<file path="src/rtl/kamacore_datatypes_pkg.sv">
// Shared kamacore types: memory-arbiter FSM states, port-owner tags and bus widths.
package kamacore_datatypes;

  localparam int CPU_WIDTH    = 32;
  localparam int MEM_BE_WIDTH = 4;

  typedef enum logic [1:0] {
    ARB_IDLE,
    ARB_WAIT,
    ARB_RESP
  } arb_state_e;

  typedef enum logic [1:0] {
    OWNER_NONE,
    OWNER_IF,
    OWNER_D
  } mem_owner_e;

endpackage

</file>
<file path="src/rtl/kamacore_mem_arb_pick.sv">
// Combinational winner selection for the memory port: data by default,
// fetch when data is idle or the fetch has been starved STARVE_LIMIT times.
module kamacore_mem_arb_pick
  import kamacore_datatypes::*;
#(
  parameter int STARVE_LIMIT = 3,
  parameter int STREAK_W     = 2
) (
  input  logic                if_req_i,
  input  logic                d_req_i,
  input  logic [STREAK_W-1:0] streak_i,
  output mem_owner_e          winner_o
);

  logic starved;

  assign starved = (streak_i == STREAK_W'(STARVE_LIMIT));

  always_comb begin
    winner_o = OWNER_NONE;
    if (if_req_i && (!d_req_i || starved)) begin
      winner_o = OWNER_IF;
    end else if (d_req_i) begin
      winner_o = OWNER_D;
    end
  end

endmodule

</file>
<file path="src/rtl/kamacore_mem_arbiter.sv">
// Shares the single memory port between instruction fetch and load/store,
// tracks the fixed-latency response and routes it back to its owner.
module kamacore_mem_arbiter #(
  parameter int CPU_WIDTH    = kamacore_datatypes::CPU_WIDTH,
  parameter int MEM_LATENCY  = 2,
  parameter int STARVE_LIMIT = 3
) (
  input  logic                                    clk,
  input  logic                                    rst,
  input  logic                                    if_req,
  input  logic [CPU_WIDTH-1:0]                    if_addr,
  output logic                                    if_gnt,
  output logic                                    if_rvalid,
  output logic [CPU_WIDTH-1:0]                    if_rdata,
  input  logic                                    flush_if,
  input  logic                                    d_req,
  input  logic                                    d_we,
  input  logic [CPU_WIDTH-1:0]                    d_addr,
  input  logic [CPU_WIDTH-1:0]                    d_wdata,
  input  logic [kamacore_datatypes::MEM_BE_WIDTH-1:0] d_be,
  output logic                                    d_gnt,
  output logic                                    d_rvalid,
  output logic [CPU_WIDTH-1:0]                    d_rdata,
  output logic                                    m_req,
  output logic                                    m_we,
  output logic [CPU_WIDTH-1:0]                    m_addr,
  output logic [CPU_WIDTH-1:0]                    m_wdata,
  output logic [kamacore_datatypes::MEM_BE_WIDTH-1:0] m_be,
  input  logic [CPU_WIDTH-1:0]                    m_rdata
);

  import kamacore_datatypes::*;

  localparam int CNT_W    = (MEM_LATENCY > 1) ? $clog2(MEM_LATENCY) : 1;
  localparam int STREAK_W = (STARVE_LIMIT > 1) ? $clog2(STARVE_LIMIT + 1) : 1;

  arb_state_e          state_q, state_d;
  mem_owner_e          owner_q, owner_d;
  logic [CNT_W-1:0]    cnt_q, cnt_d;
  logic [STREAK_W-1:0] streak_q, streak_d;
  logic                drop_q, drop_d;
  logic                store_q, store_d;

  mem_owner_e winner;
  logic       window;
  logic       resp;

  kamacore_mem_arb_pick #(
    .STARVE_LIMIT (STARVE_LIMIT),
    .STREAK_W     (STREAK_W)
  ) u_pick (
    .if_req_i (if_req),
    .d_req_i  (d_req),
    .streak_i (streak_q),
    .winner_o (winner)
  );

  // Grants are held off while reset is asserted so every output reads 0.
  assign window = rst && (state_q != ARB_WAIT);
  assign if_gnt = window && (winner == OWNER_IF);
  assign d_gnt  = window && (winner == OWNER_D);

  always_comb begin
    m_req   = 1'b0;
    m_we    = 1'b0;
    m_addr  = '0;
    m_wdata = '0;
    m_be    = '0;
    if (if_gnt) begin
      m_req  = 1'b1;
      m_addr = if_addr;
      m_be   = '1;
    end else if (d_gnt) begin
      m_req   = 1'b1;
      m_we    = d_we;
      m_addr  = d_addr;
      m_wdata = d_wdata;
      m_be    = d_be;
    end
  end

  assign resp      = (state_q == ARB_RESP);
  assign if_rvalid = resp && (owner_q == OWNER_IF) && !drop_q && !flush_if;
  assign if_rdata  = if_rvalid ? m_rdata : '0;
  assign d_rvalid  = resp && (owner_q == OWNER_D);
  assign d_rdata   = (d_rvalid && !store_q) ? m_rdata : '0;

  always_comb begin
    state_d  = state_q;
    owner_d  = owner_q;
    cnt_d    = cnt_q;
    streak_d = streak_q;
    drop_d   = drop_q;
    store_d  = store_q;

    case (state_q)
      ARB_WAIT: begin
        cnt_d = cnt_q - 1'b1;
        if (cnt_q == CNT_W'(1)) begin
          state_d = ARB_RESP;
        end
        if (flush_if && (owner_q == OWNER_IF)) begin
          drop_d = 1'b1;
        end
      end
      ARB_RESP: begin
        state_d = ARB_IDLE;
        owner_d = OWNER_NONE;
        drop_d  = 1'b0;
        store_d = 1'b0;
      end
      default: ;
    endcase

    // A grant in RESP overrides the return to IDLE (back-to-back issue).
    if (if_gnt || d_gnt) begin
      state_d = (MEM_LATENCY == 1) ? ARB_RESP : ARB_WAIT;
      cnt_d   = CNT_W'(MEM_LATENCY - 1);
      owner_d = if_gnt ? OWNER_IF : OWNER_D;
      store_d = d_gnt && d_we;
      drop_d  = if_gnt && flush_if;
    end

    if (if_gnt) begin
      streak_d = '0;
    end else if (d_gnt && if_req && (streak_q != STREAK_W'(STARVE_LIMIT))) begin
      streak_d = streak_q + 1'b1;
    end
  end

  always_ff @(posedge clk or negedge rst) begin
    if (!rst) begin
      state_q  <= ARB_IDLE;
      owner_q  <= OWNER_NONE;
      cnt_q    <= '0;
      streak_q <= '0;
      drop_q   <= 1'b0;
      store_q  <= 1'b0;
    end else begin
      state_q  <= state_d;
      owner_q  <= owner_d;
      cnt_q    <= cnt_d;
      streak_q <= streak_d;
      drop_q   <= drop_d;
      store_q  <= store_d;
    end
  end

endmodule

</file>
<file path="config.mk">
export PLATFORM = ihp-sg13g2
export DESIGN_NAME = kamacore_mem_arbiter
export DESIGN_NICKNAME = d
export VERILOG_FILES = /design/src/rtl/kamacore_datatypes_pkg.sv /design/src/rtl/kamacore_mem_arb_pick.sv /design/src/rtl/kamacore_mem_arbiter.sv
export SDC_FILE = /design/constraint.sdc
export NUM_CORES = 1
export LEC_CHECK = 0
export BUFFER_PORTS_ARGS = -buffer_cell sg13g2_buf_2
export CAP_MARGIN = 25
export CORE_MARGIN = 17
export CORE_UTILIZATION = 25
export CTS_BUF_LIST = sg13g2_buf_8
export DETAILED_ROUTE_END_ITERATION = 16
export PLACE_DENSITY = 0.79
export RECOVER_POWER = 100
export SYNTH_ARGS = -nofsm -noshare
export SYNTH_HDL_FRONTEND = slang
export SYNTH_SLANG_ARGS = --single-unit
</file>
<file path="constraint.sdc">
create_clock -name clk -period 0.97 [get_ports clk]
set_input_delay 0.194 -clock clk [delete_from_list [all_inputs] [get_ports clk]]
set_output_delay 0.194 -clock clk [all_outputs]
set_load 0.02 [all_outputs]
</file>
==> impl_metrics.yaml, run 1 <==
status:
  outcome: "finished, violations left"
  violations: "negative setup slack"
yosys:
  yosysSeqAreaShare: 0.169
  yosysTopAreaCell: "and2_1"
  synth_top_area_frac: 0.340
  synth_area_per_cell_um2: 10.8
  yosys-top-cells-area: "and2_1 34%, dfrbpq_1 17%, a22oi_1 14%"
  synth_seq_cells: 9
  netlist_area_um2: 2620
  yosys.cell_types.count: 22
  syn_nets: 381
  synthCells: 243
  yosysWarnings: 1
setup_path:
  worstSetupStartpoint: "state_q[0]"
  path_class: "register to primary output"
  start_kind: "register"
  critPathRequiredTime_ns: 0.78
  worstPathArrival_ns: 1.08
  reg2reg_setup_slack_ns: -0.10
  crit_slowest_cell: "dfrbpq_2"
  end_kind: "primary output"
  rr_endpoint: "store_q"
  cp_cell_sequence: "nand2b_2 > nor3_2 > nor2b_2 > buf_8 > buf_8 > and2_2 > buf_8"
  cp_slowest_stage_delay_ns: 0.18
  crit_fanout: 8
  worst_path_most_repeated_cell: "buf_8"
  worstRegToRegCells: 8
  rr_startpoint: "state_q[0]"
drt:
  drt-metal2-wl_um: 10500
  dr.pass1.iters: 4
  totalWireLength_um: 19600
  wire_per_inst_um: 34.3
  route.vias.total: 3109
  dr.first_iter.drc_count: 278
  drc_errors: 0
  dr_wl_metal4_um: 947
  wl_metal3_um: 8180
  viasPerCell: 5.44
  antenna_left: 0
pwr:
  ir_drop_v: 0.0131
  p_leak_nw: 275
  pwr_density_cell_nw_per_um2: 573
  fin_total_pwr_mw: 4.66
global_route:
  grt_overflow: 0
  grt_first_pass_wirelength_um: 23800
  grt_use_total: 0.118
  grt_pass1_vias: 3018
  grt_max_degree: 9
  antenna_found_initial: 0
timing:
  finalMaxSlewViolations: 0
  finalHoldViolCount: 0
  setup_viol: 140
  finalWorstSetupSlack_ns: -0.307
  slew_headroom: 0.927
  finalClockSkew_ns: 0.00230
  min_period_ns: 1.28
  max_freq_mhz: 783
  rsz0062_at_grt: "true"
  drv_fanout: 0
  fin_crit_sh: 1.32
  tightest_slew_ns: 0.182
hold_path:
  hold_depth: 1
  hp-class: "register to register"
  hold_path.startpoint: "cnt_q"
  min_to: "state_q[0]"
clocking:
  clk_latency_ns: 0.13
  cts_buffer_depth: 2
  hold_buffers: 0
  ctsRootBufferMaster: "buf_8"
  cts_made_buffers: 3
  clkTransAtPathRegs_ns: 0.02
  ctsHtreeMaxLevel: 1
  clkSinkCount: 9
  cts_tree: "done"
cells_and_area:
  layout_common_cells: "165 x buf_2, 141 x buf_8, 76 x and2_2"
  nets: 710
  final_common_cell: "buf_2"
  drive_gt1_frac: 0.774
  n_antenna_cell: 0
  syn2layout_area_growth_pct: 211
  nFillCells: 331
  post-route-util: 0.812
floorplan:
  die-area_um2: 18600
  coreArea_um2: 10000
  start_util: 0.262
  tapCellCount: 0
  fp.dieW_um: 136
  io_pins: 276
  die_y_um: 136
  rows: 26
placed_design:
  io_buffers: 275
  hpwl_um: 13200
  routabilityCongestion: 0.644
flow_run:
  maxCapViolations: 0
## layer usage
layer	vias up	share of wire	GRT usage
Metal1	1472	-	-
Metal2	1475	0.53	0.309
Metal3	162	0.42	0.176
Metal4	0	0.048	0.00178
Metal5	-	0	0
## report_power, final
group / internal [mW] / switching [mW]
sequential: 0.749 / 0.0930
clock: 0.231 / 0.113
combinational: 1.95 / 1.53
total: 2.93 / 1.73
## sequential cells by signal, indices dropped and copies added (netlist names)
| signal | cells |
|---|---|
| state_q | 2 |
| streak_q | 2 |
| owner_q | 2 |
| drop_q | 1 |
| cnt_q | 1 |
| store_q | 1 |
## cells by family after synthesis
kind of cell / Yosys count / share of synthesized area
muxes: 1 / 0.00694
buffers and inverters: 27 / 0.0985
DFF: 9 / 0.169
and+or+nand+nor: 156 / 0.525
AOI/OAI and AO/OA: 50 / 0.201
## worst max path at each step
| stage | slack (ns) | depth (start not counted) | end |
|---|---|---|---|
| after floorplan | -0.14 | 4 | if_rdata[22] |
| after global placement | -0.13 | 6 | m_wdata[11] |
| after detailed placement | -0.16 | 6 | d_rdata[19] |
| after CTS | -0.28 | 6 | d_rdata[11] |
| after global routing | -0.37 | 7 | d_rdata[3] |
| final | -0.31 | 7 | d_rdata[7] |
## synthesized netlist by cell type
| library cell | number |
|---|---|
| buf_2 | 11 |
| buf_1 | 9 |
| a22oi_1 | 34 |
| dfrbpq_1 | 9 |
| nand2b_2 | 1 |
| nor4_2 | 1 |
| nor3_2 | 1 |
| and2_1 | 98 |
| buf_8 | 3 |
| nand2b_1 | 3 |
| nor2b_1 | 3 |
| o21ai_1 | 4 |
| nand2_1 | 3 |
| a21o_1 | 3 |
| nor2b_2 | 1 |
| nand3_1 | 3 |
| inv_1 | 4 |
| and4_1 | 1 |
| nand4_1 | 1 |
| a21oi_1 | 9 |
| nor2_1 | 40 |
| mux2_1 | 1 |
## per-stage QoR
step	setup TNS [ns]	hold WS (ns)	setup WS, ns	cells	area (µm²)
2_1_floorplan	-7.76	0.264	-0.144	243	3020
3_5_place_dp	-16.45	0.293	-0.163	556	5820
6_report	-34.74	0.316	-0.307	571	8120
4_1_cts	-30.96	0.299	-0.280	572	7220
3_3_place_gp	-12.74	0.280	-0.134	556	5820
5_1_grt	-43.62	0.341	-0.373	571	8120
## worst max-delay path, delay by kind of cell, from the launching register on
| family | cells | cell delay [ns] |
|---|---|---|
| flip-flops | 1 | 0.18 |
| AND/OR/NAND/NOR | 4 | 0.51 |
| buffers and inverters | 3 | 0.27 |
## area by class of cell
| class | instances | area, µm² | share of cell area |
|---|---|---|---|
| Inverter | 4 | 21.8 | 0.00268 |
| Sequential cell | 9 | 445 | 0.0547 |
| Timing Repair Buffer | 347 | 5370 | 0.661 |
| Clock buffer | 3 | 70.8 | 0.00871 |
| Multi-Input combinational cell | 207 | 2220 | 0.273 |
| Clock inverter | 1 | 5.44 | 0.000670 |
## timing repair
action	CTS	global route
setup endpoints to repair	137	142
pin swaps	42	38
resized for setup	101	77
cloned	0	0
setup buffers	12	5
(Power assumes the default switching activity.)
==> run 2: changes to the inputs <==
--- a/config.mk
+++ b/config.mk
@@ -5,13 +5,13 @@
 export SDC_FILE = /design/constraint.sdc
 export NUM_CORES = 1
 export LEC_CHECK = 0
-export BUFFER_PORTS_ARGS = -buffer_cell sg13g2_buf_2
+export BUFFER_PORTS_ARGS = -buffer_cell sg13g2_buf_1
 export CAP_MARGIN = 25
 export CORE_MARGIN = 17
 export CORE_UTILIZATION = 25
 export CTS_BUF_LIST = sg13g2_buf_8
 export DETAILED_ROUTE_END_ITERATION = 16
-export PLACE_DENSITY = 0.79
+export PLACE_DENSITY = 0.76
 export RECOVER_POWER = 100
 export SYNTH_ARGS = -nofsm -noshare
 export SYNTH_HDL_FRONTEND = slang
==> constraint.sdc (replaced) <==
create_clock -name clk -period 1.5 [get_ports clk]
set_input_delay 0.3 -clock clk [delete_from_list [all_inputs] [get_ports clk]]
set_output_delay 0.3 -clock clk [all_outputs]
set_load 0.02 [all_outputs]
==> run 2 against run 1 <==
Against the previous run: the flow now finishes without violations; core utilization fell by 32 points; global-route usage fell by 3.2 points; register-to-register slack improved by 0.65 ns; total power fell by 59%; routed wire length fell by 32%; count of clock-buffer cells in the layout did not move; design area fell by 40%; sequential share of layout area rose by 3.6 points; critical path type is now input port to primary output; critical endpoint is now m_addr[20]; largest power group unchanged.
==> impl_metrics.yaml, run 2 (synthesized netlist as in run 1, its figures left out) <==
cells_and_area:
  nets: 685
  n_antenna_cell: 0
  layout_common_cells: "290 x buf_1, 97 x and2_1, 40 x nor2_1"
  syn2layout_area_growth_pct: 87.7
  drive_gt1_frac: 0.0806
  post-route-util: 0.491
  final_common_cell: "buf_1"
  top_regs: "owner_q x2, state_q x2, streak_q x2"
clocking:
  clk_latency_ns: 0.12
  clkSinkCount: 9
  cts_tree: "done"
  clkTransAtPathRegs_ns: 0.02
  cts_buffer_depth: 2
  hold_buffers: 0
  cts_made_buffers: 3
  ctsRootBufferMaster: "buf_8"
  ctsHtreeMaxLevel: 1
setup_path:
  crit_fanout: 8
  start_kind: "input port"
  worstRegToRegCells: 5
  worstPathArrival_ns: 1.11
  path_class: "input port to primary output"
  end_kind: "primary output"
  critPathRequiredTime_ns: 1.20
pwr:
  pwr_density_cell_nw_per_um2: 389
  switching_power_mw: 0.810
  pwr-share-comb: 0.603
  p_leak_nw: 338
  ir_drop_v: 0.00287
  fin_total_pwr_mw: 1.91
  seqPwrFrac: 0.285
  intPower_mw: 1.10
  power.share.clock: 0.112
  switching_share: 0.424
floorplan:
  tapCellCount: 0
  die_y_um: 136
  coreArea_um2: 10000
  start_util: 0.262
  fp.dieW_um: 136
  io_pins: 276
  die-area_um2: 18600
  rows: 26
hold_path:
  hold_depth: 1
  hp-class: "register to register"
drt:
  wl_metal3_um: 5810
  dr.pass1.iters: 4
  antenna_left: 0
  dr_wl_metal4_um: 148
  wire_per_inst_um: 24.3
  route.vias.total: 2607
  viasPerCell: 4.77
  dr.first_iter.drc_count: 90
  drc_errors: 0
  drt-metal2-wl_um: 7320
  totalWireLength_um: 13300
global_route:
  grt_pass1_vias: 2472
  grt_first_pass_wirelength_um: 17900
  antenna_found_initial: 0
  grt_use_total: 0.0856
  grt_max_degree: 9
  grt_overflow: 0
timing:
  finalMaxSlewViolations: 0
  max_freq_mhz: 711
  setup_tns_ns: 0
  drv_fanout: 0
  rsz0062_at_grt: "false"
  fin_crit_sh: 0.938
  finalClockSkew_ns: 0.000663
  tightest_slew_ns: 0.168
  setup_viol: 0
  slew_headroom: 0.933
  finalWorstSetupSlack_ns: 0.0936
  min_period_ns: 1.41
  finalHoldViolCount: 0
placed_design:
  hpwl_um: 12000
  io_buffers: 275
  dpl_worst_slack_ns: 0.0477
  routabilityCongestion: 0.597
status:
  outcome: "finished clean"
flow_run:
  maxCapViolations: 0
[run 2: cell count changes in the layout (fill, tap and decap cells not counted), sizes merged]
cell,before,now
buf,350,325
[run 2: final timing paths]
kind	start	endpoint	slack (ns)
max in group asynchronous	rst	drop_q	0.67
worst max register to register	streak_q[0]	owner_q[0]	0.55
min in group asynchronous	rst	cnt_q	0.60
worst max-delay path	if_req	m_addr[20]	0.09
worst min-delay path	state_q[0]	cnt_q	0.30
worst min register to register	state_q[0]	cnt_q	0.30
[run 2: layout make-up]
type                       count  area [µm²]
fill                         651        5090
sequential                     9         445
clock buffer                   3        70.8
multi-input combinational    207        1930
timing repair buffer         322        2440
inverter                       4        21.8
clock inverter                 1        5.44
[run 2: per-stage QoR]
| stage | area [µm²] | cells | hold slack [ns] |
|---|---|---|---|
| final | 4910 | 546 | 0.299 |
| after global routing | 4910 | 546 | 0.311 |
| after CTS | 4810 | 541 | 0.302 |
| after detailed placement | 4710 | 535 | 0.296 |
| after global placement | 4710 | 535 | 0.283 |
| after floorplan | 2620 | 243 | 0.268 |
[run 2: worst max-delay path, stage by stage]
cell and delay, ns:
buf_1 0.09, inv_1 0.04, a21oi_1 0.11, buf_8 0.12, buf_1 0.12, a22oi_1 0.11
nor2_1 0.07, buf_1 0.14
[run 2: what timing repair did]
action / CTS / global route
setup buffers: 2 / 5
endpoints found under the setup margin: 24 / 103
pin swaps: 0 / 2
resized for setup: 5 / 30
endpoints found under the hold margin: 0 / 0
[run 2: layer usage]
| metal | GRT usage | part of all wire |
|---|---|---|
| Metal5 | 0 | 0 |
| Metal4 | 0 | 0.011 |
| Metal2 | 0.227 | 0.55 |
| Metal3 | 0.127 | 0.44 |
[run 2: power groups by stage]
| stage | clock network [mW] | registers, mW | logic [mW] |
|---|---|---|---|
| 2_1_floorplan | 0 | 0.527 | 0.714 |
| 3_3_place_gp | 0 | 0.538 | 1.09 |
| 3_5_place_dp | 0 | 0.542 | 1.12 |
| 4_1_cts | 0.217 | 0.539 | 1.13 |
| 5_1_grt | 0.229 | 0.556 | 1.26 |
| 6_report | 0.215 | 0.544 | 1.15 |
==> run 3: changes to the inputs <==
--- a/config.mk
+++ b/config.mk
@@ -5,13 +5,14 @@
 export SDC_FILE = /design/constraint.sdc
 export NUM_CORES = 1
 export LEC_CHECK = 0
+export ABC_AREA = 1
 export BUFFER_PORTS_ARGS = -buffer_cell sg13g2_buf_1
 export CAP_MARGIN = 25
 export CORE_MARGIN = 17
 export CORE_UTILIZATION = 25
 export CTS_BUF_LIST = sg13g2_buf_8
 export DETAILED_ROUTE_END_ITERATION = 16
-export PLACE_DENSITY = 0.76
+export PLACE_DENSITY = 0.71
 export RECOVER_POWER = 100
 export SYNTH_ARGS = -nofsm -noshare
 export SYNTH_HDL_FRONTEND = slang
==> run 3 against run 2 <==
Against the previous run: sequential power fell by 3%; global-route usage fell by 0.68 points; routed wire length rose by 1.3%; cell count rose by 11%; synthesized cell count rose by 26%; clock skew barely moved; core utilization fell by 5.9 points; flip-flop and latch count did not move; critical path type unchanged; critical endpoint is now m_addr[26]; highest routed layer unchanged.
==> impl_metrics.yaml, run 3 <==
global_route:
  grt_first_pass_wirelength_um: 19000
  grt_overflow: 0
  antenna_found_initial: 0
  gr-usage-metal2: 0.212
  grt_use_metal3: 0.115
  busiest_layer: "Metal2"
  grt_pass1_vias: 2529
  grt_max_degree: 9
  grt_use_total: 0.0788
  grt_use_metal4: 0
timing:
  finalMaxSlewViolations: 0
  max_freq_mhz: 686
  finalWorstSetupSlack_ns: 0.0424
  setup_viol: 0
  drv_fanout: 0
  tightest_slew_ns: 0.318
  slew_headroom: 0.873
  finalClockSkew_ns: 0.00110
  fin_crit_sh: 0.972
  finalHoldViolCount: 0
  setup_tns_ns: 0
  rsz0062_at_grt: "true"
  min_period_ns: 1.46
clocking:
  ctsRootBufferMaster: "buf_8"
  cts_tree: "done"
  ctsHtreeMaxLevel: 1
  cts_buffer_depth: 2
  clkTransAtPathRegs_ns: 0.02
  hold_buffers: 0
  clkSinkCount: 9
  cts_made_buffers: 3
  clk_latency_ns: 0.12
yosys:
  synth_area_per_cell_um2: 10.4
  synth.most_common_cell: "inv_1"
  synth_commonest_cells: "77 x inv_1, 38 x nand2_1, 38 x o21ai_1"
  yosys.cell_types.count: 25
  yosysSeqAreaShare: 0.138
  synthCells: 307
  syn_nets: 445
  yosysTopAreaCell: "dfrbpq_1"
  yosysWarnings: 1
  synth_seq_cells: 9
  yosys_most_used_dff: "dfrbpq_1"
  synth_top_area_frac: 0.138
  yosys-top-cells-area: "dfrbpq_1 14%, inv_1 13%, nor2b_2 12%"
  netlist_area_um2: 3190
status:
  outcome: "finished clean"
pwr:
  p_leak_nw: 457
  ir_drop_v: 0.00619
  fin_total_pwr_mw: 1.85
  pwr_density_cell_nw_per_um2: 347
hold_path:
  hp-class: "register to register"
floorplan:
  tapCellCount: 0
  coreArea_um2: 12300
  die_y_um: 147
  rows: 29
  die-area_um2: 21600
  start_util: 0.259
  fp.dieW_um: 147
  io_pins: 276
placed_design:
  dpl_worst_slack_ns: -0.0328
  hpwl_um: 12400
  routabilityCongestion: 0.618
  dp_cells: 595
  io_buffers: 275
  dpl_cell_area_um2: 5110
drt:
  dr.pass1.iters: 4
  totalWireLength_um: 13500
  drc_errors: 0
  viasPerCell: 4.35
  route.vias.total: 2625
  antenna_left: 0
  dr.first_iter.drc_count: 114
  wire_per_inst_um: 22.3
setup_path:
  start_kind: "input port"
  crit_fanout: 5
  critPathRequiredTime_ns: 1.20
  worstPathArrival_ns: 1.16
  path_class: "input port to primary output"
  end_kind: "primary output"
cells_and_area:
  nFillCells: 856
  top_regs: "owner_q x2, state_q x2, streak_q x2"
  syn2layout_area_growth_pct: 66.7
  final_cells: 604
  nets: 743
  finalInstanceArea_um2: 5320
  layout_common_cells: "263 x buf_1, 78 x inv_1, 44 x nor2_1"
  final_common_cell: "buf_1"
  drive_gt1_frac: 0.182
  n_antenna_cell: 0
flow_run:
  maxCapViolations: 0
run 3: through the flow:
step	util	hold slack (ns)
finish	0.432	0.302
global route	0.432	0.316
CTS	0.422	0.297
detailed placement	0.415	0.290
global placement	0.415	0.283
floorplan	-	0.272
run 3: what timing repair did:
item	CTS	global route
resized for setup	4	47
pin swaps	0	2
endpoints found under the setup margin	18	95
setup buffers	0	5
run 3: cell families (layout without fill, tap and decap cells):
kind of cell,Yosys count,after routing,share of synthesized area
DFF,9,9,0.138
xor gates and xnor gates,1,1,0.00455
buffers and inverters,98,395,0.273
AOI/OAI and AO/OA,46,46,0.135
and+or+nand+nor,153,153,0.450
run 3: final timing paths:
check | startpoint | slack, ns | cells after the start | end
worst min-delay path | streak_q[0] | 0.30 | 2 | streak_q[0]
worst max-delay path | rst | 0.04 | 9 | m_addr[26]
worst max register to register | state_q[0] | 0.51 | 6 | drop_q
min in group asynchronous | rst | 0.35 | 1 | state_q[0]
worst min register to register | streak_q[0] | 0.30 | 2 | streak_q[0]
max in group asynchronous | rst | 0.86 | 2 | streak_q[0]
run 3: metal layers:
layer	wire length (µm)	up-vias	part of all wire
Metal3	5360	38	0.40
Metal4	306	0	0.023
Metal1	-	1485	-
Metal2	7790	1102	0.58
Metal5	0	-	0
run 3: report_power, final:
part	switching [mW]	total, mW	internal (mW)
clock	0.0631	0.212	0.149
sequential	0.0480	0.529	0.481
combinational	0.654	1.10	0.449
total	0.765	1.85	1.08
run 3: final cells by class:
class	instances	area, µm²	area share
Timing Repair Buffer	310	2500	0.470
Multi-Input combinational cell	200	1840	0.346
Inverter	81	463	0.0870
Sequential cell	9	441	0.0829
Clock buffer	3	70.8	0.0133
Clock inverter	1	5.44	0.00102
run 3: worst max-delay path: stages:
cell and delay, ns:
buf_2 0.07, inv_1 0.05, a21oi_2 0.08, buf_1 0.12
nand2_2 0.08, buf_4 0.10, buf_1 0.11, o21ai_1 0.10
buf_1 0.15
